The PDK used here is IHP SG13G2 with a modified .lib file: the timing, capacitance and power values were changed, while the .lef, .gds and wire RC files are unchanged. All results below are for the modified .lib, and differ from what the original PDK gives.

**src/rtl/tms1000_pkg.sv**
```systemverilog
// Shared definitions for the TMS1000 panel: pin widths, capture FSM encodings
// and the 7-segment pattern table.
package tms1000_pkg;

  localparam int K_WIDTH = 4;
  localparam int R_WIDTH = 11;
  localparam int O_WIDTH = 8;

  localparam logic [1:0] STATE_IDLE   = 2'd0;
  localparam logic [1:0] STATE_SETTLE = 2'd1;
  localparam logic [1:0] STATE_LATCH  = 2'd2;

  typedef enum logic [1:0] {
    CAP_IDLE   = STATE_IDLE,
    CAP_SETTLE = STATE_SETTLE,
    CAP_LATCH  = STATE_LATCH
  } cap_state_e;

  // Segment order {dp, a, b, c, d, e, f, g}, active high.
  function automatic logic [O_WIDTH-1:0] seg7_pattern(input logic [3:0] digit);
    logic [O_WIDTH-1:0] pat;
    case (digit)
      4'h0:    pat = 8'h7e;
      4'h1:    pat = 8'h30;
      4'h2:    pat = 8'h6d;
      4'h3:    pat = 8'h79;
      4'h4:    pat = 8'h33;
      4'h5:    pat = 8'h5b;
      4'h6:    pat = 8'h5f;
      4'h7:    pat = 8'h70;
      4'h8:    pat = 8'h7f;
      4'h9:    pat = 8'h7b;
      4'ha:    pat = 8'h77;
      4'hb:    pat = 8'h1f;
      4'hc:    pat = 8'h4e;
      4'hd:    pat = 8'h3d;
      4'he:    pat = 8'h4f;
      4'hf:    pat = 8'h47;
      default: pat = 8'h00;
    endcase
    return pat;
  endfunction

endpackage

```
**src/rtl/tms1000_key_debounce.sv**
```systemverilog
// Key matrix debouncer: a free-running sample tick feeds a 2-sample history
// per key; a key changes state only after two agreeing samples.
module tms1000_key_debounce
  import tms1000_pkg::*;
#(
  parameter int WIDTH           = 44,
  parameter int DEBOUNCE_CYCLES = 12000
) (
  input  logic             raw_clk,
  input  logic             reset,
  input  logic [WIDTH-1:0] keys_raw,
  output logic [WIDTH-1:0] key_db
);

  localparam int CW = (DEBOUNCE_CYCLES > 1) ? $clog2(DEBOUNCE_CYCLES) : 1;
  localparam logic [CW-1:0] CNT_MAX = CW'(DEBOUNCE_CYCLES - 1);

  logic [CW-1:0]    sample_cnt_r;
  logic             tick_s;
  logic [WIDTH-1:0] hist_new_r;
  logic [WIDTH-1:0] hist_old_r;
  logic [WIDTH-1:0] key_db_r;

  assign tick_s = (sample_cnt_r == CNT_MAX);
  assign key_db = key_db_r;

  // Sample tick, history shift and set-on-11 / clear-on-00 update.
  always_ff @(posedge raw_clk) begin
    if (reset) begin
      sample_cnt_r <= '0;
      hist_new_r   <= '0;
      hist_old_r   <= '0;
      key_db_r     <= '0;
    end else begin
      if (tick_s) begin
        sample_cnt_r <= '0;
        hist_new_r   <= keys_raw;
        hist_old_r   <= hist_new_r;
        // Mixed histories leave the debounced value untouched.
        key_db_r     <= (key_db_r | (hist_new_r & hist_old_r)) & (hist_new_r | hist_old_r);
      end else begin
        sample_cnt_r <= sample_cnt_r + 1'b1;
      end
    end
  end

endmodule

```
**src/rtl/tms1000_panel.sv**
```systemverilog
// Panel-side responder for the TMS1000 R/O/K pins: digit capture, LED refresh
// and K reply. Define TMS1000_PANEL_BLANK_EN to blank digits the CPU stops updating.
module tms1000_panel
  import tms1000_pkg::*;
#(
  parameter int NUM_DIGITS      = 11,
  parameter int SETTLE_CYCLES   = 32,
  parameter int DEBOUNCE_CYCLES = 12000,
  parameter int REFRESH_CYCLES  = 2048
) (
  input  logic                          raw_clk,
  input  logic                          reset,
  input  logic [NUM_DIGITS-1:0]         pins_r,
  input  logic [O_WIDTH-1:0]            pins_o,
  output logic [K_WIDTH-1:0]            pins_k,
  input  logic [NUM_DIGITS*K_WIDTH-1:0] keys_raw,
  output logic [O_WIDTH-1:0]            seg_n,
  output logic [NUM_DIGITS-1:0]         digit_n
);

  localparam int IW = (NUM_DIGITS > 1) ? $clog2(NUM_DIGITS) : 1;
  localparam int SW = (SETTLE_CYCLES > 1) ? $clog2(SETTLE_CYCLES) : 1;
  localparam int FW = (REFRESH_CYCLES > 1) ? $clog2(REFRESH_CYCLES) : 1;
  localparam logic [SW-1:0]         SETTLE_LOAD = SW'(SETTLE_CYCLES - 1);
  localparam logic [FW-1:0]         REFRESH_MAX = FW'(REFRESH_CYCLES - 1);
  localparam logic [IW-1:0]         IDX_MAX     = IW'(NUM_DIGITS - 1);
  localparam logic [NUM_DIGITS-1:0] R_ONE       = NUM_DIGITS'(1'b1);

  logic [NUM_DIGITS-1:0]         r_meta_r;
  logic [NUM_DIGITS-1:0]         r_s;
  logic [O_WIDTH-1:0]            o_meta_r;
  logic [O_WIDTH-1:0]            o_s;
  logic [NUM_DIGITS-1:0]         r_prev_r;
  cap_state_e                    state_r;
  logic [SW-1:0]                 settle_cnt_r;
  logic [O_WIDTH-1:0]            disp_buf_r [NUM_DIGITS];
  logic [FW-1:0]                 refresh_cnt_r;
  logic [IW-1:0]                 scan_idx_r;
  logic [K_WIDTH-1:0]            pins_k_r;
  logic [O_WIDTH-1:0]            seg_n_r;
  logic [NUM_DIGITS-1:0]         digit_n_r;
  logic [NUM_DIGITS*K_WIDTH-1:0] key_db_s;
  logic [IW-1:0]                 wr_idx_s;
  logic [K_WIDTH-1:0]            k_or_s;
  logic                          onehot_s;
  logic                          latch_wr_s;
  logic                          frame_wrap_s;
  logic                          blank_s;

  assign pins_k  = pins_k_r;
  assign seg_n   = seg_n_r;
  assign digit_n = digit_n_r;

  tms1000_key_debounce #(
    .WIDTH           (NUM_DIGITS * K_WIDTH),
    .DEBOUNCE_CYCLES (DEBOUNCE_CYCLES)
  ) u_key_debounce (
    .raw_clk  (raw_clk),
    .reset    (reset),
    .keys_raw (keys_raw),
    .key_db   (key_db_s)
  );

  // Two-flop synchronizers for the CPU strobe and segment buses.
  always_ff @(posedge raw_clk) begin
    if (reset) begin
      r_meta_r <= '0;
      r_s      <= '0;
      o_meta_r <= '0;
      o_s      <= '0;
    end else begin
      r_meta_r <= pins_r;
      r_s      <= r_meta_r;
      o_meta_r <= pins_o;
      o_s      <= o_meta_r;
    end
  end

  // Decode the strobe pattern and gather the K reply from every strobed row.
  always_comb begin
    wr_idx_s = '0;
    k_or_s   = '0;
    for (int i = 0; i < NUM_DIGITS; i++) begin
      wr_idx_s = wr_idx_s | (IW'(i) & {IW{r_s[i]}});
      k_or_s   = k_or_s | (key_db_s[i*K_WIDTH +: K_WIDTH] & {K_WIDTH{r_s[i]}});
    end
  end

  // The OR-ed index is only meaningful when exactly one strobe is high.
  assign onehot_s     = (r_s != '0) && ((r_s & (r_s - R_ONE)) == '0);
  assign latch_wr_s   = (state_r == CAP_LATCH) && onehot_s;
  assign frame_wrap_s = (refresh_cnt_r == REFRESH_MAX) && (scan_idx_r == IDX_MAX);

  // Capture FSM: wait for R to hold still, then store O into the strobed digit.
  always_ff @(posedge raw_clk) begin
    if (reset) begin
      state_r      <= CAP_IDLE;
      settle_cnt_r <= '0;
      r_prev_r     <= '0;
      for (int i = 0; i < NUM_DIGITS; i++) begin
        disp_buf_r[i] <= '0;
      end
    end else begin
      r_prev_r <= r_s;
      case (state_r)
        CAP_IDLE: begin
          if (r_s != r_prev_r) begin
            state_r      <= CAP_SETTLE;
            settle_cnt_r <= SETTLE_LOAD;
          end
        end
        CAP_SETTLE: begin
          if (r_s != r_prev_r) begin
            settle_cnt_r <= SETTLE_LOAD;
          end else if (settle_cnt_r == '0) begin
            state_r <= CAP_LATCH;
          end else begin
            settle_cnt_r <= settle_cnt_r - 1'b1;
          end
        end
        CAP_LATCH: begin
          if (latch_wr_s) begin
            disp_buf_r[wr_idx_s] <= o_s;
          end
          state_r <= CAP_IDLE;
        end
        default: begin
          state_r <= CAP_IDLE;
        end
      endcase
    end
  end

`ifdef TMS1000_PANEL_BLANK_EN
  logic [3:0] stale_r [NUM_DIGITS];

  // Per-digit staleness: cleared by a write, aged once per full scan frame.
  always_ff @(posedge raw_clk) begin
    if (reset) begin
      for (int i = 0; i < NUM_DIGITS; i++) begin
        stale_r[i] <= 4'd15;
      end
    end else begin
      for (int i = 0; i < NUM_DIGITS; i++) begin
        if (latch_wr_s && (wr_idx_s == IW'(i))) begin
          stale_r[i] <= 4'd0;
        end else if (frame_wrap_s && (stale_r[i] != 4'd15)) begin
          stale_r[i] <= stale_r[i] + 4'd1;
        end
      end
    end
  end

  assign blank_s = (stale_r[scan_idx_r] == 4'd15);
`else
  assign blank_s = 1'b0;
`endif

  // Multiplexed refresh plus the registered K reply.
  always_ff @(posedge raw_clk) begin
    if (reset) begin
      refresh_cnt_r <= '0;
      scan_idx_r    <= '0;
      seg_n_r       <= 8'hff;
      digit_n_r     <= '1;
      pins_k_r      <= '0;
    end else begin
      if (refresh_cnt_r == REFRESH_MAX) begin
        refresh_cnt_r <= '0;
        scan_idx_r    <= (scan_idx_r == IDX_MAX) ? '0 : scan_idx_r + 1'b1;
      end else begin
        refresh_cnt_r <= refresh_cnt_r + 1'b1;
      end
      digit_n_r <= ~(R_ONE << scan_idx_r);
      seg_n_r   <= blank_s ? 8'hff : ~disp_buf_r[scan_idx_r];
      pins_k_r  <= k_or_s;
    end
  end

endmodule
```
**config.mk**
```make
export PLATFORM = ihp-sg13g2
export DESIGN_NAME = tms1000_panel
export DESIGN_NICKNAME = d
export VERILOG_FILES = /design/src/rtl/tms1000_pkg.sv /design/src/rtl/tms1000_key_debounce.sv /design/src/rtl/tms1000_panel.sv
export SDC_FILE = /design/constraint.sdc
export NUM_CORES = 1
export LEC_CHECK = 0
export ABC_CLOCK_PERIOD_IN_PS = 3600
export BUFFER_PORTS_ARGS = -buffer_cell sg13g2_buf_2
export CORE_MARGIN = 24
export CORE_UTILIZATION = 45
export DETAILED_ROUTE_END_ITERATION = 8
export LIB_FILES = /design/modified/sg13g2_stdcell_typ_1p20V_25C.lib
export PLACE_DENSITY_LB_ADDON = 0.2
export SLEW_MARGIN = 20
export SYNTH_ARGS = -nofsm -noshare
export SYNTH_HDL_FRONTEND = slang
export SYNTH_HIERARCHICAL = 1
export SYNTH_SLANG_ARGS = --single-unit
```
**constraint.sdc**
```tcl
create_clock -name raw_clk -period 3.6 [get_ports raw_clk]
set_input_delay 1.08 -clock raw_clk [delete_from_list [all_inputs] [get_ports raw_clk]]
set_output_delay 1.08 -clock raw_clk [all_outputs]
set_load 0.01 [all_outputs]
```
**ihp-sg13g2_excerpts/config.mk**
```make
# From ihp-sg13g2/config.mk (excerpt)
# A value set with ?= is a default, which the design's own settings replace.
export DONT_USE_CELLS += \
sg13g2_lgcp_1 \
sg13g2_sighold \
sg13g2_slgcp_1 \
sg13g2_dfrbp_2
export IO_PLACER_V ?= Metal2
export IO_PLACER_H ?= Metal3
export CORE_MARGIN ?= 17.5
export PLACE_DENSITY ?= 0.65
export MIN_ROUTING_LAYER    ?= Metal2
export MAX_ROUTING_LAYER    ?= Metal5
```
**ihp-sg13g2_excerpts/tech.lef**
```lef
# From ihp-sg13g2/lef/sg13g2_tech.lef (excerpt)
LAYER Metal2
  TYPE ROUTING ;
  DIRECTION VERTICAL ;
  PITCH 0.48 ;
  WIDTH 0.20 ;
END Metal2
LAYER Metal3
  TYPE ROUTING ;
  DIRECTION HORIZONTAL ;
  PITCH 0.42 ;
  WIDTH 0.20 ;
END Metal3
LAYER Metal4
  TYPE ROUTING ;
  DIRECTION VERTICAL ;
  PITCH 0.48 ;
  WIDTH 0.20 ;
END Metal4
LAYER Metal5
  TYPE ROUTING ;
  DIRECTION HORIZONTAL ;
  PITCH 0.42 ;
  WIDTH 0.20 ;
END Metal5
# From ihp-sg13g2/lef/sg13g2_stdcell.lef (excerpt)
SITE CoreSite
  CLASS CORE ;
  SIZE 0.48 BY 3.78 ;
END CoreSite
```
**ihp-sg13g2_excerpts/setRC.tcl**
```tcl
# From ihp-sg13g2/setRC.tcl (excerpt)
# Resistance in kohm and capacitance in pF, per um of wire. Final timing uses extracted values instead.
set_layer_rc -layer Metal2 -resistance 2.53519E-03 -capacitance 1.69121E-04
set_layer_rc -layer Metal3 -resistance 1.54329E-03 -capacitance 1.82832E-04
set_layer_rc -layer Metal4 -resistance 6.31424E-04 -capacitance 1.66454E-04
set_layer_rc -layer Metal5 -resistance 6.84051E-04 -capacitance 8.57431E-05
set_wire_rc -signal -resistance 2.07259E-03 -capacitance 1.73072E-04
set_wire_rc -clock -resistance 2.48603E-03 -capacitance 1.44812E-04
```
**ihp-sg13g2_excerpts/modified/cells.lib**
```liberty
/* Modified .lib (not the original IHP SG13G2 values) */
/* Excerpt of the modified library that the flow read. It holds, for a selection of cell families,
   the type with the most instances after synthesis of the first run. It also covers part of the
   worst setup path after layout of the first run. Some of that path's arcs have their delay table,
   with only the index points near the path's slews and loads. Of an arc's conditions, only those
   that set its delay on the path are kept. Further tables are examples, with their first few index
   points only. Other cells, attributes and tables are omitted. */
/* /design/modified/sg13g2_stdcell_typ_1p20V_25C.lib (modified) */
library (sg13g2_stdcell_typ_1p20V_25C) {
  delay_model : table_lookup;
  capacitive_load_unit (1,pf);
  leakage_power_unit : "1pW";
  time_unit : "1ns";
  voltage_unit : "1V";
  input_threshold_pct_fall : 50;
  input_threshold_pct_rise : 50;
  nom_voltage : 1.2;
  output_threshold_pct_fall : 50;
  output_threshold_pct_rise : 50;
  slew_lower_threshold_pct_fall : 20;
  slew_lower_threshold_pct_rise : 20;
  slew_upper_threshold_pct_fall : 80;
  slew_upper_threshold_pct_rise : 80;
  power_lut_template (POWER_7x7ds1) {
    variable_1 : input_transition_time;
    variable_2 : total_output_net_capacitance;
  }
  lu_table_template (TIMING_DELAY_7x7ds1) {
    variable_1 : input_net_transition;
    variable_2 : total_output_net_capacitance;
  }
  power_lut_template (passive_POWER_7x1ds1) {
    variable_1 : input_transition_time;
  }
  cell (sg13g2_a21oi_1) {
    area : 9.072;
    cell_leakage_power : 43.5013;
    pin (Y) {
      direction : "output";
      function : "!((A1*A2)+B1)";
      internal_power () {
        related_pin : "B1";
        rise_power (POWER_7x7ds1) {
          index_1 ("0.0186, 0.0966, 0.174");
          index_2 ("0.001, 0.0234");
          values ( \
            "0.00187406, 0.00224798", \
            "0.00182439, 0.00204001", \
            "0.00195308, 0.00197604" \
          );
        }
      }
    }
    pin (A1) {
      direction : "input";
      capacitance : 0.00256183;
    }
    pin (A2) {
      direction : "input";
      capacitance : 0.00259207;
    }
    pin (B1) {
      direction : "input";
      capacitance : 0.00244655;
    }
  }
  cell (sg13g2_a221oi_1) {
    area : 14.5152;
    pin (Y) {
      direction : "output";
      function : "!((A1*A2)+(B1*B2)+C1)";
      timing () {
        related_pin : "B2";
        timing_sense : negative_unate;
        timing_type : combinational;
        when : "(A1 * !A2 * B1 * !C1)";
        cell_rise (TIMING_DELAY_7x7ds1) {
          index_1 ("0.174, 0.3294, 0.6408");
          index_2 ("0.001, 0.0234, 0.039");
          values ( \
            "0.200011, 0.462713, 0.637659", \
            "0.241375, 0.528306, 0.706463", \
            "0.298132, 0.642747, 0.83564" \
          );
        }
      }
    }
    pin (A1) {
      direction : "input";
      capacitance : 0.00252157;
    }
    pin (A2) {
      direction : "input";
      capacitance : 0.0025521;
    }
    pin (B1) {
      direction : "input";
      capacitance : 0.00248585;
    }
    pin (B2) {
      direction : "input";
      capacitance : 0.0025675;
    }
    pin (C1) {
      direction : "input";
      capacitance : 0.00242752;
    }
  }
  cell (sg13g2_and3_1) {
    area : 12.7008;
    pin (X) {
      direction : "output";
      function : "(A*B*C)";
      timing () {
        related_pin : "C";
        timing_sense : positive_unate;
        timing_type : combinational;
        cell_rise (TIMING_DELAY_7x7ds1) {
          index_1 ("0.3294, 0.6408");
          index_2 ("0.039, 0.0648");
          values ( \
            "0.40814, 0.503109", \
            "0.477313, 0.572476" \
          );
        }
      }
    }
    pin (A) {
      direction : "input";
      capacitance : 0.00248501;
    }
    pin (B) {
      direction : "input";
      capacitance : 0.00246412;
    }
    pin (C) {
      direction : "input";
      capacitance : 0.00247203;
    }
  }
  cell (sg13g2_and4_1) {
    area : 14.5152;
    cell_leakage_power : 63.8018;
    pin (X) {
      direction : "output";
      function : "(A*B*C*D)";
    }
    pin (A) {
      direction : "input";
      capacitance : 0.00232237;
    }
    pin (B) {
      direction : "input";
      capacitance : 0.00244587;
    }
    pin (C) {
      direction : "input";
      capacitance : 0.00244137;
    }
    pin (D) {
      direction : "input";
      capacitance : 0.00244917;
    }
  }
  cell (sg13g2_buf_1) {
    area : 7.2576;
    cell_leakage_power : 46.3331;
    pin (X) {
      direction : "output";
      function : "A";
      timing () {
        related_pin : "A";
        timing_sense : positive_unate;
        timing_type : combinational;
        cell_fall (TIMING_DELAY_7x7ds1) {
          index_1 ("0.0966, 0.174");
          index_2 ("0.039, 0.0648");
          values ( \
            "0.224898, 0.297847", \
            "0.252123, 0.325266" \
          );
        }
      }
    }
    pin (A) {
      direction : "input";
      capacitance : 0.0024671;
    }
  }
  cell (sg13g2_dfrbpq_1) {
    area : 48.9888;
    cell_leakage_power : 296.099;
    pin (Q) {
      direction : "output";
      function : "IQ";
      timing () {
        related_pin : "CLK";
        timing_sense : non_unate;
        timing_type : rising_edge;
        cell_fall (TIMING_DELAY_7x7ds1) {
          index_1 ("0.0186, 0.0966");
          index_2 ("0.0234, 0.039");
          values ( \
            "0.238395, 0.277853", \
            "0.281412, 0.321027" \
          );
        }
      }
    }
    pin (CLK) {
      direction : "input";
      capacitance : 0.00249271;
      internal_power () {
        rise_power (passive_POWER_7x1ds1) {
          index_1 ("0.0186, 0.0966, 0.174");
          values ( \
            "0.0132562, 0.0127926, 0.0128243" \
          );
        }
      }
    }
    pin (D) {
      direction : "input";
      capacitance : 0.00127766;
    }
    pin (RESET_B) {
      direction : "input";
      capacitance : 0.00457799;
    }
    ff (IQ,IQN) {
      clear : "RESET_B'";
      clocked_on : "CLK";
      next_state : "D";
    }
  }
  cell (sg13g2_inv_1) {
    area : 5.4432;
    cell_leakage_power : 42.8422;
    pin (Y) {
      direction : "output";
      function : "!(A)";
      timing () {
        related_pin : "A";
        timing_sense : negative_unate;
        timing_type : combinational;
        cell_rise (TIMING_DELAY_7x7ds1) {
          index_1 ("0.0186, 0.0966");
          index_2 ("0.001, 0.0234, 0.039");
          values ( \
            "0.0193308, 0.0798031, 0.120449", \
            "0.0374434, 0.119736, 0.162001" \
          );
        }
      }
    }
    pin (A) {
      direction : "input";
      capacitance : 0.00352696;
    }
  }
  cell (sg13g2_mux2_1) {
    area : 18.144;
    cell_leakage_power : 174.901;
    pin (X) {
      direction : "output";
      function : "(!S*A0)+(S*A1)";
      timing () {
        related_pin : "S";
        timing_sense : negative_unate;
        timing_type : combinational;
        when : "(A0 * !A1)";
        cell_fall (TIMING_DELAY_7x7ds1) {
          index_1 ("0.3294, 0.6408");
          index_2 ("0.001, 0.0234, 0.039");
          values ( \
            "0.248398, 0.321637, 0.361928", \
            "0.297943, 0.371208, 0.411605" \
          );
        }
      }
      internal_power () {
        related_pin : "S";
        rise_power (POWER_7x7ds1) {
          index_1 ("0.0186, 0.0966");
          index_2 ("0.001, 0.0234, 0.039");
          values ( \
            "0.0107106, 0.0111597, 0.0111921", \
            "0.0106028, 0.0110291, 0.0110981" \
          );
        }
      }
    }
    pin (A0) {
      direction : "input";
      capacitance : 0.00364252;
    }
    pin (A1) {
      direction : "input";
      capacitance : 0.00377884;
    }
    pin (S) {
      direction : "input";
      capacitance : 0.00661591;
    }
  }
  cell (sg13g2_nand2_1) {
    area : 7.2576;
    cell_leakage_power : 53.6221;
    pin (Y) {
      direction : "output";
      function : "!(A*B)";
      timing () {
        related_pin : "A";
        timing_sense : negative_unate;
        timing_type : combinational;
        cell_rise (TIMING_DELAY_7x7ds1) {
          index_1 ("0.0186, 0.0966");
          index_2 ("0.001, 0.0234, 0.039");
          values ( \
            "0.027716, 0.10597, 0.158717", \
            "0.0533208, 0.158006, 0.212635" \
          );
        }
      }
    }
    pin (A) {
      direction : "input";
      capacitance : 0.00369399;
    }
    pin (B) {
      direction : "input";
      capacitance : 0.00381199;
    }
  }
  cell (sg13g2_nor2b_1) {
    area : 9.072;
    cell_leakage_power : 48.1955;
    pin (Y) {
      direction : "output";
      function : "!(A+!B_N)";
    }
    pin (A) {
      direction : "input";
      capacitance : 0.00304042;
    }
    pin (B_N) {
      direction : "input";
      capacitance : 0.00235657;
    }
  }
  cell (sg13g2_nor4_2) {
    area : 21.7728;
    pin (Y) {
      direction : "output";
      function : "!(A+B+C+D)";
      timing () {
        related_pin : "B";
        timing_sense : negative_unate;
        timing_type : combinational;
        cell_rise (TIMING_DELAY_7x7ds1) {
          index_1 ("0.174, 0.3294, 0.6408");
          index_2 ("0.001, 0.0468");
          values ( \
            "0.258014, 0.746707", \
            "0.297601, 0.816768", \
            "0.345366, 0.941422" \
          );
        }
      }
    }
    pin (A) {
      direction : "input";
      capacitance : 0.00598924;
    }
    pin (B) {
      direction : "input";
      capacitance : 0.00594585;
    }
    pin (C) {
      direction : "input";
      capacitance : 0.00589894;
    }
    pin (D) {
      direction : "input";
      capacitance : 0.00575533;
    }
  }
  cell (sg13g2_o21ai_1) {
    area : 9.072;
    cell_leakage_power : 77.2504;
    pin (Y) {
      direction : "output";
      function : "!((A1+A2)*B1)";
      timing () {
        related_pin : "A2";
        timing_sense : negative_unate;
        timing_type : combinational;
        cell_fall (TIMING_DELAY_7x7ds1) {
          index_1 ("0.0186, 0.0966");
          index_2 ("0.001, 0.0234");
          values ( \
            "0.0644887, 0.219224", \
            "0.102608, 0.276735" \
          );
        }
      }
    }
    pin (A1) {
      direction : "input";
      capacitance : 0.00337155;
    }
    pin (A2) {
      direction : "input";
      capacitance : 0.0033406;
    }
    pin (B1) {
      direction : "input";
      capacitance : 0.00320963;
    }
  }
  cell (sg13g2_or3_1) {
    area : 12.7008;
    cell_leakage_power : 92.6615;
    pin (X) {
      direction : "output";
      function : "(A+B+C)";
      timing () {
        related_pin : "A";
        timing_sense : positive_unate;
        timing_type : combinational;
        cell_rise (TIMING_DELAY_7x7ds1) {
          index_1 ("0.0186, 0.0966");
          index_2 ("0.001, 0.0234, 0.039");
          values ( \
            "0.0877967, 0.179788, 0.239234", \
            "0.143401, 0.235929, 0.29532" \
          );
        }
      }
    }
    pin (A) {
      direction : "input";
      capacitance : 0.00277583;
    }
    pin (B) {
      direction : "input";
      capacitance : 0.00270456;
    }
    pin (C) {
      direction : "input";
      capacitance : 0.0025713;
    }
  }
  cell (sg13g2_tiehi) {
    area : 7.2576;
    cell_leakage_power : 24.3878;
    pin (L_HI) {
      direction : "output";
      function : "1";
    }
  }
  cell (sg13g2_xnor2_1) {
    area : 14.5152;
    cell_leakage_power : 97.3835;
    pin (Y) {
      direction : "output";
      function : "!(A^B)";
      timing () {
        related_pin : "A";
        timing_sense : non_unate;
        timing_type : combinational;
        cell_rise (TIMING_DELAY_7x7ds1) {
          index_1 ("0.0186, 0.0966");
          index_2 ("0.001, 0.0234, 0.039");
          values ( \
            "0.0886656, 0.303856, 0.450446", \
            "0.133559, 0.35629, 0.503473" \
          );
        }
      }
    }
    pin (A) {
      direction : "input";
      capacitance : 0.00640884;
    }
    pin (B) {
      direction : "input";
      capacitance : 0.00580067;
    }
  }
}
```
The following results are with the modified .lib, not the original.
== Use of the excerpt's cells after synthesis of the first run ==
{| class="wikitable"
|+ Instances and area
! library cell !! number !! area of all instances (µm²)
|-
| dfrbpq_1 || 332 || 16264.3
|-
| a21oi_1 || 201 || 1823.5
|-
| nand2_1 || 173 || 1255.6
|-
| nor2b_1 || 138 || 1251.9
|-
| o21ai_1 || 107 || 970.7
|-
| mux2_1 || 89 || 1614.8
|-
| buf_1 || 71 || 515.3
|-
| or3_1 || 46 || 584.2
|-
| nor4_2 || 45 || 979.8
|-
| xnor2_1 || 28 || 406.4
|-
| inv_1 || 17 || 92.5
|-
| and4_1 || 8 || 116.1
|-
| a221oi_1 || 7 || 101.6
|-
| and3_1 || 4 || 50.8
|-
| tiehi || 2 || 14.5
|-
| types not in the excerpt (21) || 421 || 5150.2
|-
| all cells || 1689 || 31192.3
|}

== Slew, load and delay along the final worst setup path of the first run ==
Loads are pin plus wire capacitance. Wire resistance can move a delay away from a plain table lookup.

* Path type: register -> register
* Clock arrival at the launching flip-flop: 0.4527 ns

{| class="wikitable"
|+ Arcs
! library cell !! arc !! edges !! input wire delay (ns) !! input transition (ns) !! load capacitance (pF) !! cell delay (ns) !! arrival at the output (ns)
|-
| dfrbpq_1 || CLK -> Q || rise -> fall || 0.0000 || 0.0323 || 0.0329 || 0.2695 || 0.7222
|-
| buf_1 || A -> X || fall -> fall || 0.0006 || 0.1211 || 0.0464 || 0.2540 || 0.9768
|-
| nor4_2 || B -> Y || fall -> rise || 0.0001 || 0.1886 || 0.0170 || 0.4335 || 1.4104
|-
| and3_1 || B -> X || rise -> rise || 0.0002 || 0.3796 || 0.0049 || 0.2753 || 1.6859
|-
| o21ai_1 || A2 -> Y || rise -> fall || 0.0000 || 0.0614 || 0.0096 || 0.1486 || 1.8345
|-
| a221oi_1 || B2 -> Y || fall -> rise || 0.0001 || 0.1827 || 0.0198 || 0.4242 || 2.2588
|-
| and3_1 || C -> X || rise -> rise || 0.0003 || 0.3906 || 0.0647 || 0.5159 || 2.7749
|-
| mux2_1 || S -> X || rise -> fall || 0.0004 || 0.3559 || 0.0031 || 0.2594 || 3.0347
|}

* Arrival: 3.0347 ns
* Data required time: 3.9144 ns
* Slack: 0.8797 ns

The following results are with the modified .lib, not the original.
==> results.md, run 1 <==
- Routed vias: between 10000 and 15000
- CP Capture Point: disp_buf_r[7][6]
- Worst EP arrival: 3030 ps
- First-pass GRT wire length: about 88000 um
- Pre-CTS setup slack: 397 ps
- Mapped Cells: approximately 1700
- Final worst slack: a little under 900 ps
- Utilization after layout: approximately 53%
- Reg area: 16300 sq um
- Reg clk slew, reported paths: about 30 ps
- Run status: finished clean
- Sw frac: 13.8%
- Initial core utilization: 45.5%
- Final Critical Period: about 2700 ps
- Post-synthesis sequential area ratio: between 50% and 60%
- GP Congestion: roughly 0.51
- Distinct cells, synth: 36
- Worst reg2reg path endpoint: disp_buf_r[7][6]
- Proportion of synthesized area in mux cells: 7.13%
- Die area: between 90000 and 100000 sq um
- HP Class: reg2reg
- Worst-path cell chain: buf_1 > nor4_2 > and3_1 > o21ai_1 > a221oi_1 > and3_1 > mux2_1
- Fillers: between 3000 and 4000
- TritonCTS clock tree: done
- R2r startpoint: r_s[0]
- Number of nets in the layout: about 2300
- P_leak: about 970 nW
- GR Overflow Total: 0
- Area occupied by multi-input gates: 12800 sq um
- Die Height: between 300 and 400 um
- DP HPWL: 42400 um
- Sequential share of power: approximately two thirds
- Synthesized area per cell: between 15 and 20 sq um
- DRC viols: 0
- Clock Power Share: about a third
- Worst path depth: 7
- FP Rows: just under 70
- Startpoint class of the critical path: flop
- I/O pin count: a little under 90
- MaxCap Viol Count: 0
- Initial antenna violation count: 0
- Post-CTS sizing: 0
- Synthesized area: 31200 sq um
- Critical path peak fanout: 8
- Total inserted antenna cells: 0
- Buf/Inv on CP: 1
- Total iterations of the first detailed-routing run: 5
- CTS sink count: ~330
- Setup_tns: 0 ps
- Final Hold Vio Count: 0
- Routed Metal4 length: 1290 um
- Max-fanout violation count: 0
- Crit path launch: r_s[0]
- Hold Buf Count CTS: 0
- GRT Util Overall: ~7.4%
- # H-tree levels: 3
- Simple-gate portion of the synthesized area: between 20% and 30%
- Maximum vdd drop: 15.1 mV
- Post-DR wirelength/cell: roughly 25 um
- Top cells by area, synth: dfrbpq_1 52%, a21oi_1 5.8%, mux2_1 5.2%
- Final setup violating endpoints: 0
- Tightest Pin Transition: about 830 ps
- FMAX: 368 MHz
- Setup CP Type: reg2reg
- Synth warnings: 6
- Clock Latency Late Sink: about 450 ps
- Clock Skew: between 10 and 15 ps
- Internal power: just under 0.008 W
- Crit-path most repeated cell: and3_1
- Reg2reg setup slack: around 880 ps
- Total CTS buffers: 51
- Yosys reg bits: between 300 and 400
- Largest family of logic cells by synthesized area: simple AND/OR/NAND/NOR gates
- Max Root-Sink Buffers: 3
- Largest stage delay on the critical path: approximately 520 ps
- Port bufs: 87
- Crit path max-delay cell type: and3_1
- Clock root buffer: buf_8
- Top cell type's share of synthesized area: a little over half
- XOR/XNOR Fraction of Synth Area: around 1.6%
- Post-CTS setup buffers: 0
- Critical Path End Type: flop
- Power density cells: around 250 nW/um^2
- Switching power total: roughly 0.0012 W
- Dpl cells: between 2000 and 2500
- Core footprint: about 70000 sq um
- Comb power frac: 2.1%
- Metal3 wire length: between 20000 and 25000 um
- Largest net degree at the start of global routing: 9
- Routed wire length: 55500 um
- Synth area leader: dfrbpq_1
- Tapcells: 0
- Final period util: between 70% and 80%
- Post-DRT Antenna Nets: 0
- Commonest non-fill, non-tap cells in the layout: 332 x dfrbpq_1, 332 x tiehi, 201 x a21oi_1
- Slew Viols, Final: 0
- RSZ-0062 raised after global routing: no
- Cell Count, Final, Fillers Out: ~2200
- Share of layout cells above drive strength 1: under 10%
- Drt initial violations: around 600
- Overall Power: about 0.009 W
- Number of global-route vias before repair: 13200
- Compound-Gate Fraction of Synth Area: 10.5%
- Crit-path leading delay family: simple AND/OR/NAND/NOR gates
- Reg2Reg Depth: 7
- Max transition margin: about two thirds
- WL Metal2: approximately 31000 um
- Req. time, crit path: between 3000 and 4000 ps
- Vias/cell: 5.80
- Synthesis-to-layout area growth: 16.0%
- Die W: just over 300 um
stage by stage:
| stage | instance area [sq um] | hold WS, ps |
|---|---|---|
| global route | 36200 | 355 |
| finish | 36200 | 342 |
| floorplan | 33600 | 323 |
| CTS | 36200 | 344 |
| detailed placement | 33800 | 332 |
| global placement | 33800 | 332 |
routing by layer:
| layer | share of wire, % | up-vias | track usage, % |
|---|---|---|---|
| Metal5 | 0.032 | - | 0 |
| Metal4 | 2.3 | 2 | 0.214 |
| Metal3 | 42 | 189 | 11.5 |
| Metal2 | 55 | 5730 | 18.7 |
| Metal1 | - | 6837 | - |
cells in the mapped netlist:
library cell  instances
mux4_1               16
nand3b_1              1
and4_1                8
and3_1                4
buf_4                20
or2_1                12
or4_1                 4
nand2b_1             57
nand4_1               9
nor2_1               42
nor4_2               45
nand2_1             173
nand3_1             102
or2_2                 1
dfrbpq_1            332
a221oi_1              7
mux2_1               89
buf_2                37
a21oi_1             201
inv_1                17
buf_1                71
xnor2_1              28
o21ai_1             107
and2_1                8
buf_16                9
nor3_2                2
or3_1                46
a21oi_2               8
nand2_2               8
nor4_1               11
a22oi_1              24
nor3_1               23
xor2_1                7
nor2b_1             138
buf_8                20
tiehi                 2
how the worst min path moves through the flow:
stage,from,endpoint,slack (ps),cells past startpoint
2_1_floorplan,o_meta_r[0],o_s[0],320,1
4_1_cts,o_meta_r[3],o_s[3],340,1
3_5_place_dp,o_meta_r[3],o_s[3],330,1
5_1_grt,o_meta_r[3],o_s[3],350,1
6_report,r_meta_r[3],r_s[3],340,1
3_3_place_gp,r_meta_r[3],r_s[3],330,1
power by group through the flow:
| stage | clock, W | sequential (W) | combinational, W |
|---|---|---|---|
| floorplan | 0 | 0.00606 | 0.000137 |
| global placement | 0 | 0.00607 | 0.000177 |
| detailed placement | 0 | 0.00607 | 0.000179 |
| CTS | 0.00288 | 0.00601 | 0.000180 |
| global route | 0.00303 | 0.00601 | 0.000211 |
| finish | 0.00283 | 0.00601 | 0.000185 |
flip-flops by register name, summed over array words and instances (netlist names), named ones only:
register / flops
disp_buf_r: 88
u_key_debounce/hist_new_r: 44
u_key_debounce/hist_old_r: 44
u_key_debounce/key_db: 44
u_key_debounce/sample_cnt_r: 14
digit_n: 11
r_meta_r: 11
r_prev_r: 11
r_s: 11
refresh_cnt_r: 11
o_meta_r: 8
o_s: 8
seg_n: 8
settle_cnt_r: 5
pins_k: 4
scan_idx_r: 4
state_r: 2
kinds of logic (layout without fill, tap and decap cells):
kind of cell	after synthesis	count (layout)
AND/OR/NAND/NOR	694	694
AO/OA/AOI/OAI	347	347
buffers and inverters	174	354
flip-flops	332	332
multiplexers	105	105
other	2	332
XOR/XNOR	35	35
cell type report:
| cell class | count | share of cell area, % |
|---|---|---|
| inverter | 17 | 0.256 |
| sequential | 332 | 45.0 |
| timing repair buffer | 279 | 6.06 |
| multi-input combinational | 1181 | 35.4 |
| tie | 332 | 6.66 |
| clock buffer | 58 | 6.67 |
Power figures use the tool's default switching activity.
==> run 2: changes to the inputs <==
--- a/config.mk
+++ b/config.mk
@@ -5,7 +5,7 @@
 export SDC_FILE = /design/constraint.sdc
 export NUM_CORES = 1
 export LEC_CHECK = 0
-export ABC_CLOCK_PERIOD_IN_PS = 3600
+export ABC_CLOCK_PERIOD_IN_PS = 2600
 export BUFFER_PORTS_ARGS = -buffer_cell sg13g2_buf_2
 export CORE_MARGIN = 24
 export CORE_UTILIZATION = 45
==> constraint.sdc (replaced) <==
create_clock -name raw_clk -period 2.6 [get_ports raw_clk]
set_input_delay 0.78 -clock raw_clk [delete_from_list [all_inputs] [get_ports raw_clk]]
set_output_delay 0.78 -clock raw_clk [all_outputs]
set_load 0.01 [all_outputs]
The following results are with the modified .lib, not the original.
==> run 2 against run 1 <==
Effect of this change:
- total power increased by 38%
- clock skew about the same
- highest routed layer unchanged
- core utilization increased by 0.44 points
- fmax increased by 18%
- first-iteration DRC count increased by 1.3%
==> results.md, run 2 (synthesis gave the netlist of run 1 again) <==
- Switching power total: ~0.0017 W
- Drt initial violations: 611
- Startpoint class of the critical path: flop
- Final Hold Vio Count: 0
- Run status: finished clean
- Metal3 wire length: around 23000 um
- Critical Path End Type: flop
- Critical path peak fanout: 8
- Reg2Reg Depth: 6
- Clock Latency Late Sink: between 400 and 500 ps
- Total CTS buffers: around 50
- Final Critical Period: 2310 ps
- Tightest Pin Transition: 655 ps
- FP Rows: between 60 and 70
- Max FFs per register: 88
- Sw frac: roughly 14%
- Hold_sp: r_meta_r[3]
- Setup CP Type: reg2reg
- Worst EP arrival: approximately 2600 ps
- Initial core utilization: 45.5%
- Die area: a little under 100000 sq um
- HP Class: reg2reg
- WL Metal2: 31200 um
- Req. time, crit path: around 2900 ps
- Routed Metal4 length: 1370 um
- Routed wire length: around 56000 um
- Largest net degree at the start of global routing: 9
- Internal power: about 0.011 W
- Final period util: 88.7%
- Hold WS: between 300 and 400 ps
- Total inserted antenna cells: 0
- Die W: roughly 310 um
- GRT Util Overall: approximately 7.5%
- Worst reg2reg path endpoint: u_key_debounce/hist_old_r[27]
- Vias/cell: around 5.8
- Number of nets in the layout: 2275
- DRC viols: 0
- Reg2reg setup slack: about 300 ps
- Core footprint: 68600 sq um
- I/O pin count: 88
- Port bufs: between 80 and 90
- Reg clk slew, reported paths: roughly 40 ps
- FMAX: around 430 MHz
- Die Height: 311 um
- P_leak: ~960 nW
- Routed vias: ~13000
- TritonCTS clock tree: done
- First-pass GRT wire length: 88800 um
- Crit path launch: u_key_debounce/sample_cnt_r[6]
- Max Root-Sink Buffers: 3
- Reg with most FFs: disp_buf_r
- DP HPWL: around 43000 um
- GR Overflow Total: 0
- Clock Skew: between 10 and 15 ps
- Sequential share of power: between 60% and 70%
- Post-DRT Antenna Nets: 0
- Clock root buffer: buf_8
- Synthesis-to-layout area growth: 16.9%
- Slew Viols, Final: 0
- Number of global-route vias before repair: around 13000
- CTS sink count: between 300 and 400
- Post-DR wirelength/cell: ~25 um
- Hold Buf Count CTS: 0
- Fillers: ~3800
- Post-CTS setup buffers: 0
- Hold Path Cell Cnt: 1
- Max transition margin: between 70% and 80%
- MaxCap Viol Count: 0
- Total iterations of the first detailed-routing run: 5
- Power density cells: roughly 340 nW/um^2
- GP Congestion: 0.510
- Commonest non-fill, non-tap cells in the layout: 332 x dfrbpq_1, 332 x tiehi, 201 x a21oi_1
- Comb power frac: roughly 2%
- Post-CTS sizing: 0
- Clock Power Share: a little under a third
- Share of layout cells above drive strength 1: between 10% and 20%
- Maximum vdd drop: about 7.6 mV
- Max-fanout violation count: 0
- Tapcells: 0
- Initial antenna violation count: 1
- R2r startpoint: u_key_debounce/sample_cnt_r[6]
- Final setup violating endpoints: 0
- # H-tree levels: 3
- Utilization after layout: a little over half
- RSZ-0062 raised after global routing: no
- Worst Hold End: r_s[3]
run 2: how the worst max path moves through the flow:
stage                                          endpoint  slack [ps]  depth (start not counted)
final                     u_key_debounce/hist_old_r[27]         290                          6
after floorplan                       disp_buf_r[10][6]           7                          8
after detailed placement  u_key_debounce/hist_new_r[38]        -110                          9
after global routing                               flop          60                          6
after CTS                     u_key_debounce/key_db[13]         310                          6
after global placement    u_key_debounce/hist_new_r[37]         -30                          9
run 2: routing by layer:
layer	part of all wire, %	GRT usage (%)	up-vias
Metal4	2.5	0.209	4
Metal1	-	-	6881
Metal5	0.064	0	-
Metal3	42	11.4	213
Metal2	56	19.3	5774
run 2: worst max-delay path, stage by stage, from the launching register on:
cell,delay (ps)
dfrbpq_1,260
nand3_1,390
nor4_2,480
buf_1,380
buf_1,330
nand3_1,170
a21oi_1,130
run 2: per-stage QoR:
step / total power (W) / cells / area [sq um] / setup slack (ps) / setup TNS, ps
after CTS: 0.0126 / 2215 / 36500 / 312 / 0
after floorplan: 0.00858 / 2019 / 33600 / 7.44 / 0
after global routing: 0.0128 / 2215 / 36500 / 57.0 / 0
final: 0.0125 / 2215 / 36500 / 294 / 0
after global placement: 0.00865 / 2157 / 34100 / -33.8 / -248
after detailed placement: 0.00866 / 2157 / 34100 / -108 / -817
run 2: power by group through the flow:
| stage | clock, W | sequential, W | combinational [W] |
|---|---|---|---|
| after floorplan | 0 | 0.00839 | 0.000190 |
| after global placement | 0 | 0.00841 | 0.000246 |
| after detailed placement | 0 | 0.00841 | 0.000247 |
| after CTS | 0.00399 | 0.00832 | 0.000249 |
| after global routing | 0.00417 | 0.00832 | 0.000292 |
| final | 0.00392 | 0.00832 | 0.000256 |
run 2: layout make-up:
| class | count | area, sq um | area share [%] |
|---|---|---|---|
| sequential | 332 | 16300 | 44.6 |
| multi-input combinational | 1181 | 12800 | 35.1 |
| timing repair buffer | 295 | 2500 | 6.84 |
| clock buffer | 58 | 2410 | 6.62 |
| tie | 332 | 2410 | 6.61 |
| inverter | 17 | 92.5 | 0.254 |
==> run 3: changes to the inputs <==
--- a/config.mk
+++ b/config.mk
@@ -5,13 +5,14 @@
 export SDC_FILE = /design/constraint.sdc
 export NUM_CORES = 1
 export LEC_CHECK = 0
+export ABC_AREA = 1
 export ABC_CLOCK_PERIOD_IN_PS = 2600
 export BUFFER_PORTS_ARGS = -buffer_cell sg13g2_buf_2
 export CORE_MARGIN = 24
 export CORE_UTILIZATION = 45
 export DETAILED_ROUTE_END_ITERATION = 8
 export LIB_FILES = /design/modified/sg13g2_stdcell_typ_1p20V_25C.lib
-export PLACE_DENSITY_LB_ADDON = 0.2
+export PLACE_DENSITY = 0.66
 export SLEW_MARGIN = 20
 export SYNTH_ARGS = -nofsm -noshare
 export SYNTH_HDL_FRONTEND = slang
The following results are with the modified .lib, not the original.
==> run 3 against run 2 <==
Effect of this change:
- setup slack worse by 110 ps
- largest cell class unchanged
- clock power barely moved
- combinational power is 5% higher
- clock skew is 1.8 ps higher
- via count shrank 1.7%
- largest power group unchanged
- global-route usage is 0.28 points higher
==> results.md, run 3 <==
- Run status: finished clean
- Max transition margin: approximately four fifths
- MaxCap Viol Count: 0
- Max Root-Sink Buffers: 3
- Worst-path cell chain: inv_1 > nand2_2 > nor2_2 > nand2_2 > nand2_2 > nand2_2 > nor2_2 > nand3_1 > inv_1 > nand2_1 > nor2_2 > buf_2 > nand3_1 > nand2_1 > inv_1
- Reg2reg setup slack: about 180 ps
- Worst Hold End: o_s[1]
- Distinct cells, synth: 33
- Core footprint: 61800 sq um
- Buf/Inv on CP: 4
- R2r startpoint: r_s[4]
- Clock root buffer: buf_8
- Critical Path End Type: flop
- GR Overflow Total: 0
- Routed vias: about 13000
- Number of global-route vias before repair: around 13000
- Die Height: 300 um
- TritonCTS clock tree: done
- Critical path peak fanout: 6
- Initial antenna violation count: 0
- Post-DRT Antenna Nets: 0
- Tightest Pin Transition: around 520 ps
- Req. time, crit path: roughly 2900 ps
- Crit-path leading delay family: simple AND/OR/NAND/NOR gates
- Final setup violating endpoints: 0
- # H-tree levels: 3
- Total CTS buffers: between 50 and 60
- Final Hold Vio Count: 0
- Clock Skew: 13.5 ps
- Post-route cell area: 34500 sq um
- GRT Util Overall: 7.79%
- Tapcells: 0
- I/O pin count: between 80 and 90
- Vias/cell: ~5.4
- Max-fanout violation count: 0
- Die area: 89800 sq um
- Top_reg_cell synth: dfrbpq_1
- Reg area: 16300 sq um
- Startpoint class of the critical path: flop
- GP Congestion: just under 0.5
- Power density cells: 362 nW/um^2
- Synthesis-to-layout area growth: 20.9%
- P_leak: between 800 and 900 nW
- Die W: 300 um
- Maximum vdd drop: approximately 10 mV
- Post-DR wirelength/cell: roughly 23 um
- Fillers: around 3500
- Area occupied by multi-input gates: roughly 9800 sq um
- FMAX: roughly 410 MHz
- Crit-path most repeated cell: nand2_2
- Drt initial violations: 670
- Reg with most FFs: disp_buf_r
- Top cells by area, synth: dfrbpq_1 57%, nand2_1 8.6%, nand3_1 7.2%
- Most common cell after layout, fill and taps aside: nand2_1
- FP Rows: between 60 and 70
- Reg2Reg Depth: 15
- Clock Latency Late Sink: between 400 and 500 ps
- Hold Buf Count CTS: 0
- Synthesized area: between 20000 and 30000 sq um
- CTS sink count: ~330
- Mapped Cells: 1805
- Total inserted antenna cells: 0
- Hold_sp: o_meta_r[1]
- Worst EP arrival: about 2700 ps
- Yosys reg bits: between 300 and 400
- Synthesized area per cell: ~16 sq um
- First-pass GRT wire length: 84100 um
- RSZ-0062 raised after global routing: yes
- Top-count cell post-synth: nand2_1
- Synth warnings: 6
- Hold WS: slightly below 300 ps
- Commonest non-fill, non-tap cells in the layout: 338 x nand2_1, 332 x tiehi, 331 x dfrbpq_1
- Number of nets in the layout: around 2400
- Crit path max-delay cell type: dfrbpq_2
- DP HPWL: about 41000 um
- Setup CP Type: reg2reg
- Hold Path Cell Cnt: 2
- Worst reg2reg path endpoint: disp_buf_r[10][0]
- Share of layout cells above drive strength 1: 9.21%
- Post-synthesis sequential area ratio: 57.1%
- Max FFs per register: roughly 90
- Top cell type's share of synthesized area: 57.1%
- Slew Viols, Final: 0
- Total iterations of the first detailed-routing run: 5
- Setup_tns: 0 ps
- Placed inst area: 32000 sq um
- Port bufs: 87
- Synth area leader: dfrbpq_1
- Final period util: between 90% and 100%
- Initial core utilization: 46.1%
- Largest stage delay on the critical path: roughly 270 ps
- Reg clk slew, reported paths: around 30 ps
- HP Class: reg2reg
- DRC viols: 0
- Final Critical Period: 2420 ps
- Post-synth top cells: 338 x nand2_1, 332 x dfrbpq_1, 240 x inv_1
- Largest net degree at the start of global routing: 9
- Routed wire length: approximately 54000 um
run 3: cell types whose count changed after synthesis, moves of 19 or more:
cell	delta
or3_1	-43
nand3_1	+123
xnor2_1	-19
inv_1	+223
o21ai_1	+58
buf_1	-20
nor2_1	-22
nand2_1	+165
mux2_1	-89
nand2b_1	+26
nor4_2	-45
nor2b_1	-137
run 3: worst max-delay path by stage:
stage | start | depth (start not counted) | end | slack (ps)
final | r_s[4] | 15 | disp_buf_r[10][0] | 180
after detailed placement | reset | 13 | disp_buf_r[2][1] | -60
after CTS | r_s[4] | 14 | disp_buf_r[2][7] | 60
after global routing | r_s[4] | 15 | disp_buf_r[10][0] | -70
after floorplan | reset | 11 | disp_buf_r[2][0] | 30
after global placement | reset | 13 | disp_buf_r[0][2] | -10
run 3: tightest hold or removal path: stages (launching register included):
cell	delay, ps
dfrbpq_1	190
nand2_1	50
inv_1	20
run 3: repair_timing:
action / CTS / global route
setup endpoints to repair: 0 / 70
gates resized for setup: 0 / 10
hold endpoints to repair: 0 / 0
setup buffers: 0 / 3
run 3: area by class of cell:
type | instances | area share (%)
Inverter | 247 | 3.99
Sequential cell | 332 | 47.2
Multi-Input combinational cell | 1122 | 28.5
Tie cell | 332 | 6.99
Clock buffer | 58 | 7.00
Timing Repair Buffer | 254 | 6.34
run 3: cell families (layout without fill, tap and decap cells):
family          after synthesis  after routing  share of synthesized area (%)
other cells                   2            332                         0.0509
buf+inv                     349            559                           8.51
simple gates                729            729                           21.3
flops                       332            332                           57.1
xor+xnor                     10             10                          0.509
compound gates              383            383                           12.5
run 3: power breakdown:
part	switching (W)	internal [W]
logic	0.000204	0.0000658
registers	0.0000247	0.00829
clock network	0.00149	0.00241
total	0.00172	0.0108
run 3: metrics by stage:
| step | power, W | std cells | util, % | worst slack, ps |
|---|---|---|---|---|
| after global routing | 0.0128 | 2345 | 55.7 | -68.2 |
| after detailed placement | 0.00866 | 2284 | 51.8 | -55.0 |
| after global placement | 0.00866 | 2283 | 51.8 | -14.6 |
| after floorplan | 0.00857 | 2135 | - | 27.9 |
| after CTS | 0.0125 | 2342 | 55.7 | 63.5 |
| final | 0.0125 | 2345 | 55.7 | 179 |
run 3: metal layers:
metal,track usage (%),routed length [um],vias up
Metal1,-,-,6900
Metal3,12.9,24300,227
Metal4,0.0906,1400,8
Metal2,18.7,27800,5513
Metal5,0,64,-
